==> src/rtl/vga_pkg.sv <==
// Shared timing types, 640x480@60 defaults and total-length helpers for the VGA
// raster generator.
package vga_pkg;

   typedef struct packed {
      int unsigned active;
      int unsigned front;
      int unsigned sync;
      int unsigned back;
   } vga_timing_t;

   localparam vga_timing_t VGA_640X480_H = '{active: 640, front: 16, sync: 96, back: 48};
   localparam vga_timing_t VGA_640X480_V = '{active: 480, front: 10, sync: 2, back: 33};

   function automatic int unsigned h_total(vga_timing_t t);
      return t.active + t.front + t.sync + t.back;
   endfunction

   function automatic int unsigned v_total(vga_timing_t t);
      return t.active + t.front + t.sync + t.back;
   endfunction

endpackage

==> src/rtl/vga_timing_gen_if.sv <==
// Pixel-source handshake: the generator publishes the raster position and
// strobes, and the source returns colour data for the requested pixel.
interface vga_timing_gen_if #(
   parameter int unsigned COLOR_W = 1,
   parameter int unsigned X_W     = 11,
   parameter int unsigned Y_W     = 10
);
   logic [X_W-1:0]     pix_x;
   logic [Y_W-1:0]     pix_y;
   logic               pix_req;
   logic               line_start;
   logic               frame_start;
   logic [COLOR_W-1:0] pix_r;
   logic [COLOR_W-1:0] pix_g;
   logic [COLOR_W-1:0] pix_b;

   modport master (
      output pix_x, pix_y, pix_req, line_start, frame_start,
      input  pix_r, pix_g, pix_b
   );

   modport slave (
      input  pix_x, pix_y, pix_req, line_start, frame_start,
      output pix_r, pix_g, pix_b
   );
endinterface

==> src/rtl/vga_delay_line.sv <==
// Tick-enabled shift register with synchronous clear; DEPTH=0 is a plain wire.
module vga_delay_line #(
   parameter int unsigned W     = 3,
   parameter int unsigned DEPTH = 1
) (
   input  logic         clk_i,
   input  logic         clr_i,
   input  logic         en_i,
   input  logic [W-1:0] d_i,
   output logic [W-1:0] q_o
);

   if (DEPTH == 0) begin : g_pass
      logic unused_ctrl;
      assign unused_ctrl = clk_i ^ clr_i ^ en_i;
      assign q_o = d_i;
   end else begin : g_shift
      logic [W-1:0] stage_q [DEPTH];

      always_ff @(posedge clk_i) begin
         if (clr_i) begin
            for (int i = 0; i < int'(DEPTH); i++) stage_q[i] <= '0;
         end else if (en_i) begin
            stage_q[0] <= d_i;
            for (int i = 1; i < int'(DEPTH); i++) stage_q[i] <= stage_q[i-1];
         end
      end

      assign q_o = stage_q[DEPTH-1];
   end

endmodule

==> src/rtl/vga_timing_gen.sv <==
// Configurable VGA raster generator: pixel-clock divider, h/v counters, sync
// windows, and a latency-matched output register for colour and syncs.
module vga_timing_gen
   import vga_pkg::*;
#(
   parameter int unsigned H_ACTIVE   = VGA_640X480_H.active,
   parameter int unsigned H_FRONT    = VGA_640X480_H.front,
   parameter int unsigned H_SYNC     = VGA_640X480_H.sync,
   parameter int unsigned H_BACK     = VGA_640X480_H.back,
   parameter int unsigned V_ACTIVE   = VGA_640X480_V.active,
   parameter int unsigned V_FRONT    = VGA_640X480_V.front,
   parameter int unsigned V_SYNC     = VGA_640X480_V.sync,
   parameter int unsigned V_BACK     = VGA_640X480_V.back,
   parameter bit          H_SYNC_POL = 1'b0,
   parameter bit          V_SYNC_POL = 1'b0,
   parameter int unsigned CLK_DIV    = 1,
   parameter int unsigned PIX_LAT    = 1,
   parameter int unsigned COLOR_W    = 1,
   parameter int unsigned X_W        = 11,
   parameter int unsigned Y_W        = 10
) (
   input  logic               clock,
   input  logic               reset,
   vga_timing_gen_if.master   pix_if,
   output logic [COLOR_W-1:0] vga_r,
   output logic [COLOR_W-1:0] vga_g,
   output logic [COLOR_W-1:0] vga_b,
   output logic               VGA_HSync,
   output logic               VGA_VSync
);

   localparam vga_timing_t H_T = '{active: H_ACTIVE, front: H_FRONT, sync: H_SYNC, back: H_BACK};
   localparam vga_timing_t V_T = '{active: V_ACTIVE, front: V_FRONT, sync: V_SYNC, back: V_BACK};
   localparam int unsigned H_TOTAL = h_total(H_T);
   localparam int unsigned V_TOTAL = v_total(V_T);

   if (CLK_DIV < 1 || CLK_DIV > 4) begin : g_bad_div
      $error("vga_timing_gen: CLK_DIV must be 1..4");
   end
   if (PIX_LAT > 4) begin : g_bad_lat
      $error("vga_timing_gen: PIX_LAT must be 0..4");
   end
   if (longint'(H_TOTAL) > (longint'(1) << X_W) || longint'(V_TOTAL) > (longint'(1) << Y_W)) begin : g_bad_w
      $error("vga_timing_gen: counter widths too small for totals");
   end
   if (H_ACTIVE == 0 || H_FRONT == 0 || H_SYNC == 0 || H_BACK == 0 ||
       V_ACTIVE == 0 || V_FRONT == 0 || V_SYNC == 0 || V_BACK == 0) begin : g_bad_zero
      $error("vga_timing_gen: timing parameters must be non-zero");
   end

   localparam logic [1:0]     DIV_LAST = 2'(CLK_DIV - 1);
   localparam logic [X_W-1:0] H_LAST   = X_W'(H_TOTAL - 1);
   localparam logic [X_W-1:0] H_ACT    = X_W'(H_ACTIVE);
   localparam logic [X_W-1:0] HS_BEG   = X_W'(H_ACTIVE + H_FRONT);
   localparam logic [X_W-1:0] HS_END   = X_W'(H_ACTIVE + H_FRONT + H_SYNC);
   localparam logic [Y_W-1:0] V_LAST   = Y_W'(V_TOTAL - 1);
   localparam logic [Y_W-1:0] V_ACT    = Y_W'(V_ACTIVE);
   localparam logic [Y_W-1:0] VS_BEG   = Y_W'(V_ACTIVE + V_FRONT);
   localparam logic [Y_W-1:0] VS_END   = Y_W'(V_ACTIVE + V_FRONT + V_SYNC);

   logic [1:0]         div_q, div_d;
   logic [X_W-1:0]     h_q, h_d;
   logic [Y_W-1:0]     v_q, v_d;
   logic [COLOR_W-1:0] vga_r_q, vga_r_d, vga_g_q, vga_g_d, vga_b_q, vga_b_d;
   logic               hs_q, hs_d, vs_q, vs_d;
   logic               tick, active, hs_raw, vs_raw;
   logic [2:0]         dly;

   assign tick   = (div_q == DIV_LAST);
   assign active = (h_q < H_ACT) && (v_q < V_ACT);
   assign hs_raw = (h_q >= HS_BEG) && (h_q < HS_END);
   assign vs_raw = (v_q >= VS_BEG) && (v_q < VS_END);

   always_comb begin
      div_d = tick ? 2'd0 : div_q + 2'd1;
      h_d   = h_q;
      v_d   = v_q;
      if (tick) begin
         if (h_q == H_LAST) begin
            h_d = '0;
            v_d = (v_q == V_LAST) ? '0 : v_q + Y_W'(1);
         end else begin
            h_d = h_q + X_W'(1);
         end
      end
   end

   // Colour and syncs share one pipeline so they stay aligned for any PIX_LAT.
   vga_delay_line #(.W(3), .DEPTH(PIX_LAT)) u_dly (
      .clk_i (clock),
      .clr_i (reset),
      .en_i  (tick),
      .d_i   ({active, hs_raw, vs_raw}),
      .q_o   (dly)
   );

   always_comb begin
      vga_r_d = vga_r_q;
      vga_g_d = vga_g_q;
      vga_b_d = vga_b_q;
      hs_d    = hs_q;
      vs_d    = vs_q;
      if (tick) begin
         vga_r_d = dly[2] ? pix_if.pix_r : '0;
         vga_g_d = dly[2] ? pix_if.pix_g : '0;
         vga_b_d = dly[2] ? pix_if.pix_b : '0;
         hs_d    = dly[1] ~^ H_SYNC_POL;
         vs_d    = dly[0] ~^ V_SYNC_POL;
      end
   end

   always_ff @(posedge clock) begin
      if (reset) begin
         div_q   <= '0;
         h_q     <= '0;
         v_q     <= '0;
         vga_r_q <= '0;
         vga_g_q <= '0;
         vga_b_q <= '0;
         hs_q    <= ~H_SYNC_POL;
         vs_q    <= ~V_SYNC_POL;
      end else begin
         div_q   <= div_d;
         h_q     <= h_d;
         v_q     <= v_d;
         vga_r_q <= vga_r_d;
         vga_g_q <= vga_g_d;
         vga_b_q <= vga_b_d;
         hs_q    <= hs_d;
         vs_q    <= vs_d;
      end
   end

   assign pix_if.pix_x       = h_q;
   assign pix_if.pix_y       = v_q;
   assign pix_if.pix_req     = tick & active & ~reset;
   assign pix_if.line_start  = tick & (h_q == '0) & ~reset;
   assign pix_if.frame_start = tick & (h_q == '0) & (v_q == '0) & ~reset;

   assign vga_r     = vga_r_q;
   assign vga_g     = vga_g_q;
   assign vga_b     = vga_b_q;
   assign VGA_HSync = hs_q;
   assign VGA_VSync = vs_q;

endmodule

==> src/flat_wrapper.sv <==
// flat-port wrapper written by rule: the top's interface ports become plain ports
module vga_timing_gen_flat import vga_pkg::*;
#(
   parameter int unsigned H_ACTIVE   = VGA_640X480_H.active,
   parameter int unsigned H_FRONT    = VGA_640X480_H.front,
   parameter int unsigned H_SYNC     = VGA_640X480_H.sync,
   parameter int unsigned H_BACK     = VGA_640X480_H.back,
   parameter int unsigned V_ACTIVE   = VGA_640X480_V.active,
   parameter int unsigned V_FRONT    = VGA_640X480_V.front,
   parameter int unsigned V_SYNC     = VGA_640X480_V.sync,
   parameter int unsigned V_BACK     = VGA_640X480_V.back,
   parameter bit          H_SYNC_POL = 1'b0,
   parameter bit          V_SYNC_POL = 1'b0,
   parameter int unsigned CLK_DIV    = 1,
   parameter int unsigned PIX_LAT    = 1,
   parameter int unsigned COLOR_W    = 1,
   parameter int unsigned X_W        = 11,
   parameter int unsigned Y_W        = 10
)
  (clock, reset, vga_r, vga_g, vga_b, VGA_HSync, VGA_VSync, pix_if_pix_x, pix_if_pix_y, pix_if_pix_req, pix_if_line_start, pix_if_frame_start, pix_if_pix_r, pix_if_pix_g, pix_if_pix_b);
  vga_timing_gen_if #(.COLOR_W(COLOR_W), .X_W(X_W), .Y_W(Y_W)) pix_if_i ();
  input  logic clock;
  input  logic reset;
  output logic [COLOR_W-1:0] vga_r;
  output logic [COLOR_W-1:0] vga_g;
  output logic [COLOR_W-1:0] vga_b;
  output logic VGA_HSync;
  output logic VGA_VSync;
  output wire logic [$bits(pix_if_i.pix_x)-1:0] pix_if_pix_x;
  output wire logic [$bits(pix_if_i.pix_y)-1:0] pix_if_pix_y;
  output wire logic [$bits(pix_if_i.pix_req)-1:0] pix_if_pix_req;
  output wire logic [$bits(pix_if_i.line_start)-1:0] pix_if_line_start;
  output wire logic [$bits(pix_if_i.frame_start)-1:0] pix_if_frame_start;
  input wire logic [$bits(pix_if_i.pix_r)-1:0] pix_if_pix_r;
  input wire logic [$bits(pix_if_i.pix_g)-1:0] pix_if_pix_g;
  input wire logic [$bits(pix_if_i.pix_b)-1:0] pix_if_pix_b;
  assign pix_if_pix_x = pix_if_i.pix_x;
  assign pix_if_pix_y = pix_if_i.pix_y;
  assign pix_if_pix_req = pix_if_i.pix_req;
  assign pix_if_line_start = pix_if_i.line_start;
  assign pix_if_frame_start = pix_if_i.frame_start;
  assign pix_if_i.pix_r = pix_if_pix_r;
  assign pix_if_i.pix_g = pix_if_pix_g;
  assign pix_if_i.pix_b = pix_if_pix_b;
  vga_timing_gen #(.H_ACTIVE(H_ACTIVE), .H_FRONT(H_FRONT), .H_SYNC(H_SYNC), .H_BACK(H_BACK), .V_ACTIVE(V_ACTIVE), .V_FRONT(V_FRONT), .V_SYNC(V_SYNC), .V_BACK(V_BACK), .H_SYNC_POL(H_SYNC_POL), .V_SYNC_POL(V_SYNC_POL), .CLK_DIV(CLK_DIV), .PIX_LAT(PIX_LAT), .COLOR_W(COLOR_W), .X_W(X_W), .Y_W(Y_W)) u_core (.clock(clock), .reset(reset), .pix_if(pix_if_i), .vga_r(vga_r), .vga_g(vga_g), .vga_b(vga_b), .VGA_HSync(VGA_HSync), .VGA_VSync(VGA_VSync));
endmodule
==> config.mk <==
export PLATFORM = asap7
export DESIGN_NAME = vga_timing_gen_flat
export DESIGN_NICKNAME = d
export VERILOG_FILES = /design/src/rtl/vga_pkg.sv /design/src/rtl/vga_timing_gen_if.sv /design/src/rtl/vga_delay_line.sv /design/src/rtl/vga_timing_gen.sv /design/src/flat_wrapper.sv
export SDC_FILE = /design/constraint.sdc
export NUM_CORES = 1
export LEC_CHECK = 0
export ABC_AREA = 1
export BUFFER_PORTS_ARGS = -buffer_cell BUFx2_ASAP7_75t_R
export CAP_MARGIN = 20
export CORE_MARGIN = 3
export CORE_UTILIZATION = 38
export CORNER = TC
export CTS_CLUSTER_DIAMETER = 8
export DETAILED_ROUTE_END_ITERATION = 16
export GPL_TIMING_DRIVEN = 0
export RECOVER_POWER = 100
export SYNTH_ARGS = -nofsm -noshare
export SYNTH_HDL_FRONTEND = slang
export SYNTH_SLANG_ARGS = --single-unit
==> constraint.sdc <==
# times in ps, capacitances in fF
create_clock -name clock -period 380 [get_ports clock]
set_input_delay 19 -clock clock [delete_from_list [all_inputs] [get_ports clock]]
set_output_delay 19 -clock clock [all_outputs]
set_load 0.5 [all_outputs]
======== After elaboration in Yosys (flattened, before gate mapping) ========
Memories as Yosys holds them, arrays and structs flattened.
Cells that the tools add are included.
word-level totals
  register bits ........................... 28
  memory bits (writable) .................. 3
  bits of input ports ..................... 5
  output and inout bits ................... 29
  memories ................................ 1
cells by class
  $add $sub $neg .......................... 3
  order comparisons ....................... 6
  equality and inequality tests ........... 2
  mux-type cells .......................... 12
  bitwise operators ....................... 9
  reduce and logical (&&, ||, !) cells .... 9
memories
  name                          depth  bits a word  read ports  clocked after memory_dff  wr ports  RTL line              text
  u_core.u_dly.g_shift.stage_q  1      3            1           0                         1         vga_delay_line.sv:18  logic [W-1:0] stage_q [DEPTH];
operators by type and width
  kind                                                                            count
  11-bit by 10-bit less-than comparator with 1-bit output, second input constant  2
  10-bit by 9-bit less-than comparator with 1-bit output, second input constant   2
  11-bit by 1-bit adder with 11-bit output, second input constant                 1
  11-bit by 10-bit == test with 1-bit output, second input constant               1
  11-bit by 10-bit >= comparator with 1-bit output, second input constant         1
  11-bit logical NOT                                                              1
  11-bit 2-to-1 mux                                                               1
  10-bit by 1-bit adder with 10-bit output, second input constant                 1
  10-bit == test, second input constant                                           1
  10-bit by 9-bit >= comparator with 1-bit output, second input constant          1
  10-bit logical NOT                                                              1
  10-bit 2-to-1 mux                                                               1
  1-bit 2-to-1 mux                                                                9
  1-bit bitwise AND                                                               6
  1-bit logical AND                                                               3
  3-bit 2-to-1 mux                                                                1
  1-bit inverter                                                                  3
  3-bit OR reduction                                                              1
  2-bit by 1-bit adder with 2-bit output, second input constant                   1
  2-bit logical NOT                                                               1
  2-bit AND reduction                                                             1
  2-bit OR reduction                                                              1

======== Depth between registers and ports, before layout ========
Gate-level depths: netlist (run 1).
  word-level depth ........................ 6
  mapped depth ............................ 8
  mapped depth without buffers ............ 8

======== By module ========
A second synthesis (run 1) with hierarchy kept.
second synthesis, totals
  cell total of the unflattened synthesis .. 218
  area total of the unflattened synthesis .. 29.495 um^2
by module, submodules not included
  module          instances  cells an instance  area an instance (um^2)  sequential area each (um^2)
  vga_timing_gen  1          201                26.798                   8.165
  vga_delay_line  1          17                 2.697                    0.875

======== Worst setup path before layout (run 1) ========
OpenSTA, ideal clock, no wires.
  kind .................................... reg-to-reg
  start point ............................. register u_core.div_q[1]
  end point ............................... register u_core.h_q[5], in the netlist u_core.pix_if.pix_x[5]
  library setup time ...................... 20.1 ps
  data arrival time ....................... 206.9 ps
  required time ........................... 359.9 ps
  slack ................................... 152.9 ps
  stages on the path, launching flop included .. 7
  clock period less this slack ............ 227.1 ps
  path through ............................ DFFHQNx1 > NAND2x2 > NOR2x2 > NAND2x2 > NOR2x2 > NOR2x2 > AND3x2
between the ends
  word-level cells in the longest chain between the ends .. 1
RTL lines
  item                    RTL line               text
  from (decl)             vga_timing_gen.sv:61   logic [1:0] div_q, div_d;
  from (signal assigned)  vga_timing_gen.sv:123  div_q <= div_d;
  2-bit logical NOT       vga_timing_gen.sv:69   assign tick = (div_q == DIV_LAST);
  to (signal assigned)    vga_timing_gen.sv:115  h_q <= '0;
  to (signal assigned)    vga_timing_gen.sv:124  h_q <= h_d;
  to (decl)               vga_timing_gen.sv:62   logic [X_W-1:0] h_q, h_d;
No other way between the ends.
A chain may end at the register's enable or synchronous reset.

======== Worst setup path in the final report (run 1) ========
  start point ............................. register u_core.div_q[1]
  end point ............................... output port pix_if_frame_start
between the ends
  word-level cells in the longest chain between the ends .. 4
RTL lines
  item                            RTL line               text
  2-bit logical NOT               vga_timing_gen.sv:69
  1-bit bitwise AND (3 in a row)  vga_timing_gen.sv:138  assign pix_if.frame_start = tick & (h_q == '0) & (v_q == '0) & ~reset;
  to (decl)                       flat_wrapper.sv:33     output wire logic [$bits(pix_if_i.frame_start)-1:0] pix_if_frame_start;
No other way between the ends.

==> metrics.md, run 1 <==
| Metric | Value |
|---|---|
| Outcome | `finished, final reports clean` |
| Clock Skews | `5.408 ps` |
| Dpl ws | `135.2 ps` |
| XOR/XNOR Fraction of Synth Area | `1.773%` |
| Worst-path clk slew | `34 ps` |
| Worst Setup Start Kind | `flop` |
| Crit path kind | `flop to output port` |
| Detailed Route WL | `565 um` |
| Global-route wire length before repair | `917 um` |
| Layout area overhead | `19.08%` |
| Via/cell ratio | `5.746` |
| Num CTS Buffers | `5` |
| R2R depth | `6` |
| Share of layout cells above drive strength 1 | `31.94%` |
| I/O pin total | `34` |
| Chip width | `14.45 um` |
| Max Slew Vio Count | `0` |
| Worst Hold Class | `input pin to flop` |
| Post-cts sizing count | `0` |
| Final Hold Violating Endpoints | `0` |
| Clock sinks | `31` |
| Critical path capture point type | `output port` |
| Fin nets | `267` |
| Layout fillers | `397` |
| Mapped Area | `27.13 sq um` |
| CP top delay family | `simple AND/OR/NAND/NOR gates` |
| Req. time, crit path | `361 ps` |
| Initial Utilization | `39.76%` |
| Yosys cell types | `33` |
| Crit path max fanout | `10` |
| Compound-Gate Fraction of Synth Area | `17.84%` |
| Syn avg cell area | `0.1239 sq um` |
| RR Startpoint | `u_core.div_q[1]$_SDFF_PP0_` |
| Fin crit period | `327.2 ps` |
| Cells after Synth | `219` |
| Std-Cell Core Area | `68.23 sq um` |
| Critical Path Max Stage Delay | `64 ps` |
| TNS Setup | `0 ps` |
| Maximum vdd drop | `2.637 mV` |
| Die ar. | `208.8 sq um` |
| Pin count of the biggest net entering global routing | `12` |
| Synthesized net count | `224` |
| Most used DFF post-synth | `DFFHQNx1` |
| Crit-path cells | `NAND2x1 -> NOR2x1 -> BUFx2 -> NAND3x1 -> NOR2x1 -> BUFx2` |
| Routability cong. | `0.5451` |
| Hold Crit Start | `pix_if_pix_g` |
| RSZ-0062 raised after global routing | `no` |
| Clock Path Buffers | `2` |
| Post-synth ARST share | `0%` |
| R2R Setup Slk | `95 ps` |
| Fmax | `3056 MHz` |
| Via count | `1,856` |
| GRT Total Usage | `3.430%` |
| Initial DRC Count | `30` |
| Lkg Pwr | `29.94 nW` |
| Die Y | `14.45 um` |
| Drt pass-1 iters | `3` |
| Worst hold slack | `3.148 ps` |
| Power Dens Cells | `6999 mW/mm^2` |
| Synth top area cells | `DFFHQNx1 (33%), NOR2x1 (8.4%), NAND2x1 (5.8%), INVx1 (4.8%), AOI21x1 (4.7%)` |
| Simple-gate share of the synthesized area | `38.04%` |
| Final period util | `86.10%` |
| H-tree depth | `2` |
| Root Driver | `BUFx2` |
| Seq cells post-synth | `31` |
| Clk Latency, worst-skew pair | `53 ps` |
| Worst-margin pin slew | `97.81 ps` |
| Hold EP | `u_core.vga_g$_SDFFE_PP0P_` |
| Post-synth top area cell | `DFFHQNx1` |
| Max-Cap Viols | `0` |
| Hold path cells | `3` |
| Row count | `30` |
| Residual DRC count | `0` |
| Top cell type's share of synthesized area | `33.32%` |
| Final setup violation count | `0` |
| CTS tree | `built` |
| Top cells by count, synth | `DFFHQNx1 (31), INVx1 (30), NOR2x1 (26), NAND2x1 (18), AO21x1 (12)` |
| Bufs and invs on worst path | `2` |
| Register area share after synthesis | `33.32%` |
| Estimated wirelength of the detail-placed design | `464.6 um` |
| Setup ws final | `52.81 ps` |
| Slowest cell on the critical path | `DFFHQNx1` |
| Final antenna-violating net count | `0` |
| CP arrival | `308 ps` |
| Wire length per cell | `1.749 um` |
| Ys Warns | `1` |
| Vias in the first global route | `1,804` |
| Port bufs | `32` |
| Antenna cells | `0` |
| Top-count cell post-synth | `DFFHQNx1` |
| Slew HR | `69.43%` |
| Worst r2r dst | `u_core.pix_if.pix_x[5]$_SDFFE_PP0P_` |
| Largest family of logic cells by synthesized area | `simple AND/OR/NAND/NOR gates` |
| Grt ovf | `0` |
| Adder-cell share of the synthesized area | `0%` |
==> routing by layer <==
metal	vias up	global-route usage (%)	wire length (um)
M7	-	0	0
M6	0	0	0
M5	0	1.348	32
M4	27	1.570	39
M3	60	6.145	253
M2	984	7.709	240
M1	785	-	-
==> worst max path at each step <==
stage / from / endpoint / slack (ps) / depth (start not counted)
after floorplan: u_core.div_q[1]$_SDFF_PP0_ / u_core.pix_if.pix_x[5]$_SDFFE_PP0P_ / 153 / 6
after global placement: u_core.div_q[1]$_SDFF_PP0_ / pix_if_frame_start / 136 / 6
after detailed placement: u_core.div_q[0]$_SDFF_PP0_ / pix_if_frame_start / 135 / 6
after CTS: u_core.div_q[0]$_SDFF_PP0_ / pix_if_frame_start / 70 / 6
after global routing: u_core.div_q[1]$_SDFF_PP0_ / pix_if_frame_start / 33 / 6
final: u_core.div_q[1]$_SDFF_PP0_ / pix_if_frame_start / 53 / 6
==> registers in the layout (all words and copies together), names as in the netlist <==
signal	flops
u_core.u_dly.g_shift.stage_q	3
u_core.vga_b	1
u_core.vga_g	1
u_core.pix_if.pix_x	11
u_core.VGA_VSync	1
u_core.div_q	2
u_core.vga_r	1
u_core.pix_if.pix_y	10
u_core.VGA_HSync	1
==> power by group <==
group	switching, mW	leakage (nW)	total [mW]	internal [mW]
registers	0.000915	6.81	0.0977	0.0968
logic	0.00749	21.0	0.0139	0.00636
clock network	0.0381	2.08	0.115	0.0764
==> worst register-to-register path: stages (launching register included) <==
cell	delay [ps]
DFFHQNx1	64
NAND2x1	56
NOR2x2	31
NAND2x1	35
NOR2x2	22
NOR2x1	31
AND3x2	35
==> cell type report <==
cell class              count  area (sq um)  share of cell area [%]
plain buffers               6        0.4374                   1.354
multi-input cells         144         15.28                   47.29
clock buffers               8         1.443                   4.468
flip-flops and latches     31         9.040                   27.98
repair buffers             36         2.624                   8.123
well taps                  60         1.750                   5.415
inverters                  38         1.735                   5.370
==> kinds of logic after synthesis <==
logic type | count (synthesis)
compound gates | 44
xor+xnor | 3
buf+inv | 44
flops | 31
simple gates | 97
==> metrics by stage <==
stage	util [%]	instances	cell area [sq um]	power (mW)
finish	47.35	323	32.31	0.2261
global route	47.35	323	32.31	0.2320
CTS	48.18	322	32.88	0.2280
detailed placement	45.75	311	31.22	0.1160
global placement	45.75	311	31.22	0.1159
floorplan	-	219	27.13	0.1120
==> placed cells by master, fill, tap and decap left out, drive strengths merged <==
cell,count
OR2,4
INV,38
AND5,1
NOR2,34
AND2,10
AND3,13
OAI22,1
NOR3,3
OAI21,9
NAND2,21
AO22,1
BUF,50
AO32,4
OR3,2
AO21,12
NAND3,8
AOI21,11
XOR2,3
OA21,3
AOI22,2
OA211,1
DFFHQN,31
OR4,1
==> timing repair <==
action | CTS | global route
hold endpoints to repair | 3 | 1
setup buffers | 0 | 0
hold buffers | 3 | 1
No activity file was read; power rests on OpenSTA's default activity.
==> inputs of run 2 (changes only) <==
==> constraint.sdc (replaced) <==
# times in ps, capacitances in fF
create_clock -name clock -period 380 [get_ports clock]
set_input_delay 0 -clock clock [delete_from_list [all_inputs] [get_ports clock]]
set_output_delay 0 -clock clock [all_outputs]
set_load 0.5 [all_outputs]
==> run 2 against run 1 <==
Effect of this change:
- flip-flop and latch count unchanged
- final area grew 1.4%
- clock power hardly changed
- global-route usage is essentially flat
- total power increased by 0.43%
- sequential power hardly changed
- register-to-register slack about the same
- wire length rose by 0.53%
- die area did not move
- combinational power rose by 6%
- critical path type unchanged
- highest routed layer unchanged
==> metrics.md, run 2 (same netlist as run 1, synthesis figures left out) <==
| Metric | Value |
|---|---|
| Fmax | `3232 MHz` |
| Req. time, crit path | `380 ps` |
| Wire length per cell | `1.726 um` |
| Net switching power | `0.04684 mW` |
| H-tree depth | `2` |
| R2R depth | `6` |
| M3 routed WL | `258 um` |
| Root Driver | `BUFx2` |
| Final period util | `81.42%` |
| I/O pin total | `34` |
| Estimated wirelength of the detail-placed design | `464.6 um` |
| Antenna cells | `0` |
| Final Hold Violating Endpoints | `0` |
| Worst Setup Start Kind | `flop` |
| Critical path capture point type | `output port` |
| Initial Utilization | `39.76%` |
| GRT Total Usage | `3.446%` |
| Comb pwr share | `6.5%` |
| Worst hold slack | `0.4681 ps` |
| Layout area overhead | `20.69%` |
| Worst Hold Class | `input pin to flop` |
| Hold path cells | `4` |
| Final setup violation count | `0` |
| Port bufs | `32` |
| Via count | `1,871` |
| Die ar. | `208.8 sq um` |
| Std-Cell Core Area | `68.23 sq um` |
| Max Slew Vio Count | `0` |
| Crit path max fanout | `10` |
| Worst-path clk slew | `35 ps` |
| Clk Latency, worst-skew pair | `53 ps` |
| Num CTS Buffers | `5` |
| Initial DRC Count | `25` |
| Fin nets | `273` |
| Layout Utilization | `47.99%` |
| Lkg Pwr | `30.46 nW` |
| Clock group share of total power | `50.5%` |
| Slew HR | `69.48%` |
| M4 wire length | `37 um` |
| Maximum vdd drop | `2.638 mV` |
| Switching Fraction | `20.62%` |
| Row count | `30` |
| Via/cell ratio | `5.687` |
| Drt pass-1 iters | `2` |
| Internal Dissipation | `0.1802 mW` |
| Detailed Route WL | `568 um` |
| Max FFs per register | `11` |
| Outcome | `finished, final reports clean` |
| Crit path kind | `flop to output port` |
| Routability cong. | `0.5451` |
| Pin count of the biggest net entering global routing | `12` |
| Wl on M2 | `245 um` |
| TNS Setup | `0 ps` |
| Clock Path Buffers | `2` |
| Clock Skews | `5.062 ps` |
| Worst-margin pin slew | `97.68 ps` |
| Final antenna-violating net count | `0` |
| Seq. cell area | `9.040 sq um` |
| Chip width | `14.45 um` |
| Die Y | `14.45 um` |
| CP arrival | `309 ps` |
| Vias in the first global route | `1,832` |
| Share of layout cells above drive strength 1 | `33.46%` |
| Power Dens Cells | `6935 mW/mm^2` |
| Global-route wire length before repair | `922 um` |
| CTS tree | `built` |
| Placed Area | `31.22 sq um` |
| Grt ovf | `0` |
| Residual DRC count | `0` |
| Max-Cap Viols | `0` |
| Area of the multi-input gates | `15.28 sq um` |
| Clock sinks | `31` |
| Commonest cells after routing, fill and taps aside | `BUFx2 (53), INVx1 (35), DFFHQNx1 (31)` |
| Fin crit period | `309.4 ps` |
| Most common cell after layout, fill and taps aside | `BUFx2` |
| Layout fillers | `406` |
| Design area | `32.75 sq um` |
| Flop pwr share | `43.0%` |
| RSZ-0062 raised after global routing | `no` |
==> run 2: changes by cell type in the layout (fill, tap and decap cells not counted), sizes merged <==
cell  previous run  this run
BUF             50        56
==> run 2: what timing repair did <==
| item | 4_1_cts | 5_1_grt |
|---|---|---|
| gates resized for setup | 0 | 0 |
| endpoints found under the hold margin | 7 | 0 |
| hold buffers | 10 | 0 |
| setup buffers | 0 | 0 |
==> run 2: path summary, 6_finish.rpt <==
| path | from | to | slack (ps) |
|---|---|---|---|
| worst max-delay path | u_core.div_q[1]$_SDFF_PP0_ | pix_if_frame_start | 71 |
| worst min register to register | u_core.VGA_VSync$_SDFFE_PP1P_ | u_core.VGA_VSync$_SDFFE_PP1P_ | 51 |
| worst max register to register | u_core.div_q[1]$_SDFF_PP0_ | u_core.pix_if.pix_x[5]$_SDFFE_PP0P_ | 94 |
| worst min-delay path | reset | u_core.pix_if.pix_y[0]$_SDFFE_PP0P_ | 0.5 |
==> run 2: power groups by stage <==
stage	Sequential (mW)	Clock, mW	Combinational [mW]
after floorplan	0.102	0	0.00979
after detailed placement	0.102	0	0.0137
final	0.0977	0.115	0.0148
after CTS	0.0980	0.116	0.0153
after global routing	0.0978	0.119	0.0160
after global placement	0.102	0	0.0137
==> run 2: cell type report <==
cell class	instances	share of cell area [%]
multi-input cells	144	46.66
flip-flops and latches	31	27.60
repair buffers	42	9.350
well taps	60	5.343
inverters	38	5.298
clock buffers	8	4.408
plain buffers	6	1.336
==> run 2: stage by stage <==
| step | cells | power (mW) | setup slack (ps) |
|---|---|---|---|
| after global routing | 329 | 0.2331 | 52.20 |
| final | 329 | 0.2271 | 70.61 |
| after detailed placement | 311 | 0.1160 | 137.0 |
| after CTS | 329 | 0.2291 | 89.30 |
| after global placement | 311 | 0.1159 | 137.5 |
| after floorplan | 219 | 0.1120 | 152.9 |
==> run 2: per-layer routing <==
layer	up-vias	GRT usage, %	part of all wire, %
M1	797	-	-
M2	990	7.757	43
M3	58	6.273	45
M4	26	1.570	6.5
M5	0	1.215	4.8
M6	0	0	0
M7	-	0	0
==> run 2: critical path, stage by stage, from the launching register on <==
cell,delay (ps)
DFFHQNx1,65
NAND2x1,56
NOR2x1,30
BUFx2,41
NAND3x1,30
NOR2x1,13
BUFx2,20
